<file path="config.mk">
export PLATFORM = ihp-sg13g2
export DESIGN_NAME = sync_down_timer
export DESIGN_NICKNAME = d
export VERILOG_FILES = /design/src/rtl/sync_down_timer_pkg.sv /design/src/rtl/sync_down_timer_down_count_reg.sv /design/src/rtl/sync_down_timer.sv
export SDC_FILE = /design/constraint.sdc
export NUM_CORES = 1
export LEC_CHECK = 0
export ABC_AREA = 0
export BUFFER_PORTS_ARGS = -buffer_cell sg13g2_buf_2
export CORE_MARGIN = 20
export CORE_UTILIZATION = 25
export DETAILED_ROUTE_END_ITERATION = 7
export RECOVER_POWER = 50
export SLEW_MARGIN = 30
export SYNTH_ARGS = -nofsm -noshare
export SYNTH_HDL_FRONTEND = slang
export SYNTH_SLANG_ARGS = --single-unit
</file>
<file path="constraint.sdc">
create_clock -name clk -period 3.11 [get_ports clk]
set_clock_uncertainty 0.2 [all_clocks]
set_input_delay 0.4665 -clock clk [delete_from_list [all_inputs] [get_ports clk]]
set_output_delay 0.4665 -clock clk [all_outputs]
set_load 0.005 [all_outputs]
</file>
<file path="src/rtl/sync_down_timer_pkg.sv">
// Shared definitions for the loadable down-counter/timer.
// The state encoding is fixed so that debug probes read the same codes in every build.
package sync_down_timer_pkg;

   typedef enum logic [1:0] {
      ST_IDLE = 2'd0,
      ST_RUN  = 2'd1,
      ST_DONE = 2'd2
   } state_e;

endpackage

</file>
<file path="src/rtl/sync_down_timer_down_count_reg.sv">
// Count register with synchronous clear, parallel load and decrement.
// Priority is clear > load > decrement; is_one_o flags the last count before terminal.
module down_count_reg
   import sync_down_timer_pkg::*;
#(
   parameter int WIDTH = 4
) (
   input  logic             clk,
   input  logic             clr_i,
   input  logic             load_i,
   input  logic [WIDTH-1:0] load_val_i,
   input  logic             dec_i,
   output logic [WIDTH-1:0] count_o,
   output logic             is_one_o
);

   localparam logic [WIDTH-1:0] ONE_C = {{(WIDTH-1){1'b0}}, 1'b1};

   logic [WIDTH-1:0] count_q;
   logic [WIDTH-1:0] count_d;

   always_comb begin
      count_d = count_q;
      if (clr_i) begin
         count_d = {WIDTH{1'b0}};
      end else if (load_i) begin
         count_d = load_val_i;
      end else if (dec_i) begin
         count_d = count_q - ONE_C;
      end else begin
         count_d = count_q;
      end
   end

   always_ff @(posedge clk) begin
      count_q <= count_d;
   end

   assign count_o  = count_q;
   assign is_one_o = (count_q == ONE_C);

endmodule

</file>
<file path="src/rtl/sync_down_timer.sv">
// Loadable down-counter/timer with one-shot and auto-reload modes.
// The FSM owns tc/busy/done; the count register lives in down_count_reg.
module sync_down_timer
   import sync_down_timer_pkg::*;
#(
   parameter int WIDTH = 4
) (
   input  logic             clk,
   input  logic             rst,
   input  logic             load,
   input  logic [WIDTH-1:0] loadVal,
   input  logic             mode,
   input  logic             en,
   output logic [WIDTH-1:0] outBus,
   output logic             tc,
   output logic             busy,
   output logic             done
);

   state_e           state_q;
   logic [WIDTH-1:0] reload_q;
   logic             mode_q;
   logic             tc_q;
   logic             busy_q;
   logic             done_q;

   logic             run_s;
   logic             is_one_s;
   logic             reload_hit_s;
   logic             cnt_load_s;
   logic             cnt_dec_s;
   logic [WIDTH-1:0] cnt_val_s;
   logic [WIDTH-1:0] count_s;

   // In auto-reload mode the 1 -> reload step replaces the decrement, so 0 never appears.
   always_comb begin
      run_s        = (state_q == ST_RUN);
      reload_hit_s = run_s && en && is_one_s && mode_q;
      cnt_load_s   = load || reload_hit_s;
      cnt_dec_s    = run_s && en;
      if (load) begin
         cnt_val_s = loadVal;
      end else begin
         cnt_val_s = reload_q;
      end
   end

   down_count_reg #(
      .WIDTH (WIDTH)
   ) u_count (
      .clk        (clk),
      .clr_i      (rst),
      .load_i     (cnt_load_s),
      .load_val_i (cnt_val_s),
      .dec_i      (cnt_dec_s),
      .count_o    (count_s),
      .is_one_o   (is_one_s)
   );

   always_ff @(posedge clk) begin
      if (rst) begin
         state_q  <= ST_IDLE;
         reload_q <= {WIDTH{1'b0}};
         mode_q   <= 1'b0;
         tc_q     <= 1'b0;
         busy_q   <= 1'b0;
         done_q   <= 1'b0;
      end else if (load) begin
         reload_q <= loadVal;
         mode_q   <= mode;
         tc_q     <= 1'b0;
         done_q   <= 1'b0;
         if (loadVal != {WIDTH{1'b0}}) begin
            state_q <= ST_RUN;
            busy_q  <= 1'b1;
         end else begin
            state_q <= ST_IDLE;
            busy_q  <= 1'b0;
         end
      end else begin
         case (state_q)
            ST_RUN: begin
               if (en && is_one_s) begin
                  tc_q <= 1'b1;
                  if (mode_q) begin
                     state_q <= ST_RUN;
                     busy_q  <= 1'b1;
                     done_q  <= 1'b0;
                  end else begin
                     state_q <= ST_DONE;
                     busy_q  <= 1'b0;
                     done_q  <= 1'b1;
                  end
               end else begin
                  tc_q <= 1'b0;
               end
            end
            ST_IDLE: begin
               tc_q   <= 1'b0;
               busy_q <= 1'b0;
               done_q <= 1'b0;
            end
            ST_DONE: begin
               tc_q   <= 1'b0;
               busy_q <= 1'b0;
               done_q <= 1'b1;
            end
            default: begin
               state_q <= ST_IDLE;
               tc_q    <= 1'b0;
               busy_q  <= 1'b0;
               done_q  <= 1'b0;
            end
         endcase
      end
   end

   assign outBus = count_s;
   assign tc     = tc_q;
   assign busy   = busy_q;
   assign done   = done_q;

endmodule
</file>
==> results of run 1 <==
[state kept, by name, summed over array words and instances, names as in the netlist]
register / cells
tc: 1
u_count.count_o: 4
done: 1
reload_q: 4
state_q: 2
busy: 1
mode_q: 1
[cells in the mapped netlist]
cell type  count  area share (%)
dfrbpq_1      14              52
a21oi_1        8             5.5
nor3_1         6             4.1
nor2b_1        5             3.4
o21ai_1        5             3.4
inv_1          4             1.6
nand2_1        4             2.2
nand2b_1       4             2.7
mux2_1         3             4.1
or2_1          3             2.1
xnor2_1        3             3.3
buf_1          2             1.1
nand3b_1       2             1.9
nand4_1        2             1.6
nor2_1         2             1.1
nor4_1         2             1.6
a22oi_1        1            0.82
and2_1         1            0.68
and4_1         1             1.1
buf_2          1            0.68
nand3_1        1            0.68
nor2_2         1            0.82
nor2b_2        1            0.96
or3_1          1            0.96
or4_1          1             1.1
tiehi          1            0.55
[layout make-up]
| type | count | area (sq um) |
|---|---|---|
| clock buffers | 3 | 43.55 |
| fillers | 337 | 3349 |
| inverters | 4 | 21.77 |
| multi-input cells | 57 | 582.4 |
| flip-flops and latches | 14 | 685.8 |
| tie cells | 14 | 101.6 |
| repair buffers | 18 | 147.0 |
[kinds of logic after synthesis]
kind of cell | count (synthesis)
xor gates and xnor gates | 3
other | 1
and+or+nand+nor | 37
muxes | 3
buffers and inverters | 7
DFF | 14
AOI/OAI and AO/OA | 14
[metal layers]
metal   up-vias  share of wire, %  wire length, um
Metal5        -                 0                0
Metal4        0              0.76               18
Metal3        5                49             1153
Metal2      268                51             1201
Metal1      333                 -                -
[worst max path at each step]
stage / start / to / slack [ns]
4_1_cts: load / u_count.count_o[3] / 1.80
5_1_grt: load / u_count.count_o[3] / 1.71
3_3_place_gp: load / u_count.count_o[3] / 1.63
3_5_place_dp: load / u_count.count_o[3] / 1.61
2_1_floorplan: load / u_count.count_o[3] / 1.84
6_report: load / u_count.count_o[3] / 1.79
[critical path, stage by stage]
cell,delay [ns]
buf_1,0.07
buf_1,0.14
buf_1,0.16
nand2b_1,0.11
a21oi_1,0.11
o21ai_1,0.07
o21ai_1,0.05
[where the power goes]
part           total (mW)  internal [mW]  switching, mW
Clock              0.0735         0.0357         0.0376
Combinational      0.0339         0.0158         0.0181
Sequential          0.258          0.253        0.00473
Total               0.365          0.305         0.0604
[metrics by stage]
step | hold WS [ns] | cells
after floorplan | 0.08998 | 92
final | 0.1271 | 110
after CTS | 0.1288 | 110
after detailed placement | 0.1132 | 107
after global placement | 0.1030 | 107
after global routing | 0.1596 | 110
==> out/qor.yml, run 1 <==
ys_ff_latch: 14
dieArea_sq_um: 12720
worstReg2RegEnd: "done"
start_util_pct: 26.86
crit_path_start_kind: "primary input"
route.detailed.drc: 0
peakVddDrop_uv: 1377
hold-path-cell-count: 2
rows: 18
tap_cells: 0
synthMuxAreaShare_pct: 4.110
clkSlewWorstSetupHoldPaths_ns: 0.05
cts_tree: "built"
maxSlewViolCount: 0
cts_buffer_depth: 2
portBuffers: 15
reg2reg_depth: 4
crit_required_ns: 2.96
grt_util_metal3_pct: 4.971
numCtsBuffers: 3
overflow: 0
hold_path_end: "reload_q[2]"
place_hpwl_um: 2006
min-delay-start: "reload_q[2]"
power.density_nw_per_um2: 230.8
finish.instance_area_sq_um: 1582
drtAntennaViolNets: 0
finalPower_uw: 365.2
cts_resized: 0
rrSetupSlack_ns: 1.88
die_h_um: 112.8
gp_routability_congestion: 0.5085
synth_compound_area_share_pct: 9.723
use_metal2_pct: 6.014
wl_per_cell_um: 21.58
grtUsagemetal4_pct: 0
cp.arrival_ns: 1.17
via_per_inst: 5.509
grt_usage_pct: 2.719
ctsHoldBuffers: 0
wl_um: 2374
grt_pass1_vias: 609
num_antenna_cells: 0
finalCritPeriodShare_pct: 42.51
drive_above_1_share_pct: 11.82
cts_setup_buffers: 0
mostFrequentLayoutCells: "dfrbpq_1, tiehi, buf_2, buf_1, a21oi_1"
synth-seq-area-share_pct: 51.78
grt_first_pass_wirelength_um: 3664
finalHoldViolCount: 0
first_pass_iters: 4
synth.distinct_cells: 26
synth_comb_area_leader: "simple AND/OR/NAND/NOR gates"
area_growth_pct: 19.45
fanout_violations: 0
worst_slack_ns: 1.788
critPathKind: "in -> reg"
cap_viol_max_count: 0
drtIter0Drc: 23
leakage_nw: 212.9
worst_pin_slew_ns: 0.1973
avgSynthCellArea_sq_um: 16.77
yosysWarningCount: 1
hold_path.class: "reg -> reg"
cts-root-buf: "buf_4"
rsz0062_at_grt: "no"
setup_viol: 0
fmax_mhz: 756.5
coreArea_sq_um: 4932
r2r_start: "u_count.count_o[0]"
nNetsFinal: 121
synth_simple_gate_area_share_pct: 27.12
chipWidth_um: 112.8
worstSetupEndpointType: "flip-flop"
io-pin-count: 16
fin_tns_setup_ns: 0
synth_area_sq_um: 1325
syn_inst: 79
cp_max_fo: 8
grt_busiest_layer: "Metal2"
clk_latency_ns: 0.17
dp_slack_ns: 1.610
status: "complete, no violations"
antenna_found_initial: 0
clkSinkCount: 14
dpl-instance-area_sq_um: 1553
grt_max_degree: 9
dr_total_vias: 606
period_needed_ns: 1.322
slew_headroom_pct: 92.13
synth_xor_area_share_pct: 3.288
fin_util_pct: 32.08
htree_levels: 1
(Power assumes the default switching activity.)
==> run 2, diff against run 1 <==
Clock period 3.11 ns to 1.3 ns, I/O delays scaled along.
==> out/qor.yml, run 2 (synthesized netlist as in run 1, its figures left out) <==
setup_viol: 0
antenna_found_initial: 0
period_needed_ns: 1.248
hold_path_end: "reload_q[3]"
finalPower_uw: 880.1
wl_per_cell_um: 21.25
via_per_inst: 5.469
worstSetupEndpointType: "flip-flop"
htree_levels: 1
worst_pin_slew_ns: 0.1890
grt_first_pass_wirelength_um: 3729
r2r_start: "u_count.count_o[0]"
chipWidth_um: 112.8
mostFrequentLayoutCells: "dfrbpq_1, tiehi, buf_1"
fanout_violations: 0
start_util_pct: 26.86
dr_total_vias: 618
cap_viol_max_count: 0
power.density_nw_per_um2: 539.0
clk_latency_ns: 0.18
tap_cells: 0
peakVddDrop_uv: 3977
slew_headroom_pct: 92.46
cp_max_fo: 8
finalHoldViolCount: 0
grt_util_metal3_pct: 5.086
worstReg2RegEnd: "done"
leakage_nw: 210.2
rsz0062_at_grt: "no"
critPathKind: "in -> reg"
fmax_mhz: 801.5
num_antenna_cells: 0
clkSinkCount: 14
crit_required_ns: 1.16
crit_path_start_kind: "primary input"
grtUsagemetal4_pct: 0
min-delay-start: "loadVal[3]"
use_metal2_pct: 5.898
fin_tns_setup_ns: 0
die_h_um: 112.8
area_growth_pct: 23.29
cts-root-buf: "buf_4"
clkSlewWorstSetupHoldPaths_ns: 0.05
grt_usage_pct: 2.728
maxSlewViolCount: 0
num-fill-cells: 336
finalCritPeriodShare_pct: 95.97
rows: 18
nNetsFinal: 124
portBuffers: 15
grt_pass1_vias: 662
drtIter0Drc: 17
grt_max_degree: 9
wl_um: 2401
hold_path.class: "in -> reg"
grt_busiest_layer: "Metal2"
drtAntennaViolNets: 0
coreArea_sq_um: 4932
hold-path-cell-count: 3
cts_tree: "built"
gp_routability_congestion: 0.5081
dieArea_sq_um: 12720
io-pin-count: 16
overflow: 0
drive_above_1_share_pct: 11.50
rrSetupSlack_ns: 0.11
status: "complete, no violations"
cts_resized: 0
cp.arrival_ns: 1.11
place_hpwl_um: 1920
route.detailed.drc: 0
numCtsBuffers: 3
reg2reg_depth: 4
cts_buffer_depth: 2
first_pass_iters: 3
==> run 2: changes by cell type in the layout (fill, tap and decap cells not counted) <==
| cell | delta |
|---|---|
| buf_2 | -1 |
| dlygate4sd3_1 | +3 |
| nor2b_1 | -1 |
| buf_1 | +1 |
| nor2b_2 | +1 |
==> run 2: metal layers <==
metal   part of all wire [%]  wire length [um]  vias up
Metal1                     -                 -      342
Metal2                    50              1203      267
Metal3                    48              1160        9
Metal4                   1.5                37        0
Metal5                     0                 0        -
==> run 2: worst max-delay path: stages <==
cell           delay (ns)
dlygate4sd3_1        0.36
buf_2                0.11
a21oi_1              0.07
dlygate4sd3_1        0.37
==> run 2: how the worst max path moves through the flow <==
stage             end  slack, ns          startpoint  cells after the start
2_1_floorplan    done       0.24  u_count.count_o[0]                      4
3_3_place_gp     done       0.15  u_count.count_o[0]                      4
3_5_place_dp     done       0.15  u_count.count_o[0]                      4
4_1_cts        mode_q       0.06                 rst                      4
5_1_grt        mode_q       0.02                 rst                      4
6_report       mode_q       0.05                 rst                      4
==> run 2: timing repair <==
action                                 4_1_cts  5_1_grt
endpoints found under the hold margin        2        0
hold buffers                                 3        0
setup buffers                                0        0
==> run 2: final cells by class <==
cell class                      count  area, sq um  share of cell area, %
Timing Repair Buffer               21        194.1                  11.89
Inverter                            4        21.77                  1.333
Multi-Input combinational cell     57        586.1                  35.89
Tie cell                           14        101.6                  6.222
Clock buffer                        3        43.55                  2.667
Sequential cell                    14        685.8                  42.00
==> run 2: power by group <==
part | internal [mW] | switching (mW)
combinational | 0.0427 | 0.0436
clock | 0.0853 | 0.0910
sequential | 0.605 | 0.0118
==> run 2: metrics by stage <==
stage               std cells  setup slack, ns  utilization [%]  cell area (sq um)  hold slack (ns)
floorplan                  92           0.2394                -               1419          0.08998
global route              113          0.01650            33.11               1633          0.04986
finish                    113          0.05239            33.11               1633          0.04453
global placement          107           0.1543            31.49               1553           0.1196
CTS                       113          0.05832            33.37               1646          0.03507
detailed placement        107           0.1453            31.49               1553           0.1203
==> run 3, diff against run 2 <==
Settings changed: REMOVE_ABC_BUFFERS from default to 1.
==> out/qor.yml, run 3 (synthesized netlist as in run 1, its figures left out) <==
status: "complete, no violations"
seqPwrFrac_pct: 70.5
finalPower_uw: 875.0
wl_um: 2343
wl_per_cell_um: 20.55
coreArea_sq_um: 4932
nNetsFinal: 125
rows: 18
fanout_violations: 0
p_int_uw: 734.5
rsz0062_at_grt: "no"
via_per_inst: 5.351
wl_metal2_um: 1287
crit_path_start_kind: "primary input"
worst_slack_ns: 0.05288
fmax_mhz: 801.9
route.detailed.drc: 0
numCtsBuffers: 3
stdcell_count: 114
cts-root-buf: "buf_4"
peakVddDrop_uv: 1780
leakage_nw: 206.8
die_h_um: 112.8
num_antenna_cells: 0
dr_total_vias: 610
io-pin-count: 16
cp_max_fo: 8
grt_first_pass_wirelength_um: 3736
slew_headroom_pct: 92.80
power_switching_share_pct: 16.03
tap_cells: 0
metal4WireLength_um: 13
maxSlewViolCount: 0
grt_usage_pct: 2.645
setup_viol: 0
dieArea_sq_um: 12720
slowest_stage: "dlygate4sd3_1"
wl_metal3_um: 1041
finalCritPeriodShare_pct: 95.93
worst_pin_slew_ns: 0.1806
drive_above_1_share_pct: 12.28
place_hpwl_um: 1961
cts_buffer_depth: 2
clkSlewWorstSetupHoldPaths_ns: 0.05
dp_slack_ns: 0.1264
cp.arrival_ns: 1.11
cap_viol_max_count: 0
regArea_sq_um: 685.8
drtIter0Drc: 25
p_clk_share_pct: 19.6
power.density_nw_per_um2: 532.9
first_pass_iters: 3
power.net_switching_uw: 140.2
cp_cell_sequence: "dlygate4sd3_1 > buf_2 > a21oi_1 > dlygate4sd3_1"
grt_pass1_vias: 638
chipWidth_um: 112.8
crit_path_max_incr_delay_ns: 0.37
cts_tree: "built"
clk_latency_ns: 0.17
period_needed_ns: 1.247
finalHoldViolCount: 0
start_util_pct: 26.86
grt_max_degree: 9
portBuffers: 15
critPathKind: "in -> reg"
crit_required_ns: 1.16
overflow: 0
combPwrFrac_pct: 9.9
mostFrequentLayoutCells: "dfrbpq_1, tiehi, buf_1"
worstSetupEndpointType: "flip-flop"
antenna_found_initial: 0
clkSinkCount: 14
area_growth_pct: 23.97
multi_input_area_sq_um: 586.1
htree_levels: 1
gp_routability_congestion: 0.4922
crit_top_cell: "dlygate4sd3_1"
drtAntennaViolNets: 0
hold_path.class: "in -> reg"
place_inst: 108
num-fill-cells: 348
fin_tns_setup_ns: 0
-- run 3: cell count changes in the layout (fill, tap and decap cells not counted) --
cell   before  now
buf_2       8    9
-- run 3: through the flow --
step                hold WS [ns]  util [%]  instance area [sq um]
finish                   0.03752     33.30                   1642
global route             0.03561     33.30                   1642
CTS                      0.02985     33.55                   1655
detailed placement        0.1179     31.68                   1562
global placement          0.1121     31.68                   1562
floorplan                0.04772         -                   1395
-- run 3: critical path: cells and delay by family --
| family | cells | cell delay [ns] |
|---|---|---|
| buffers and inverters | 3 | 0.84 |
| AOI/OAI and AO/OA | 1 | 0.07 |
-- run 3: cell type report --
cell class | instances | share of cell area, %
timing repair buffer | 22 | 12.38
sequential | 14 | 41.77
inverter | 4 | 1.326
clock buffer | 3 | 2.652
multi-input combinational | 57 | 35.69
tie | 14 | 6.188
-- run 3: power by group through the flow --
stage | clock, mW | sequential [mW] | combinational (mW)
floorplan | 0 | 0.623 | 0.0482
global placement | 0 | 0.625 | 0.0820
detailed placement | 0 | 0.625 | 0.0839
CTS | 0.184 | 0.616 | 0.0899
global route | 0.196 | 0.618 | 0.0972
finish | 0.171 | 0.617 | 0.0870
-- run 3: path summary, 6_finish.rpt --
path,start,to,cells past startpoint,slack [ns]
min,loadVal[3],reload_q[3],3,0.04
max reg2reg,u_count.count_o[0],done,4,0.12
min reg2reg,reload_q[3],reload_q[3],2,0.13
max,rst,mode_q,4,0.05
-- run 3: routing by layer --
metal   vias to the layer above  track usage [%]  share of wire, %
Metal5                        -                0                 0
Metal4                        0                0              0.55
Metal3                        2            3.994                44
Metal2                      264            6.978                55
Metal1                      344                -                 -
-- run 3: repair_timing --
action,4_1_cts,5_1_grt
hold buffers,3,0
gates resized for setup,0,0
endpoints found under the hold margin,3,0
setup buffers,0,0
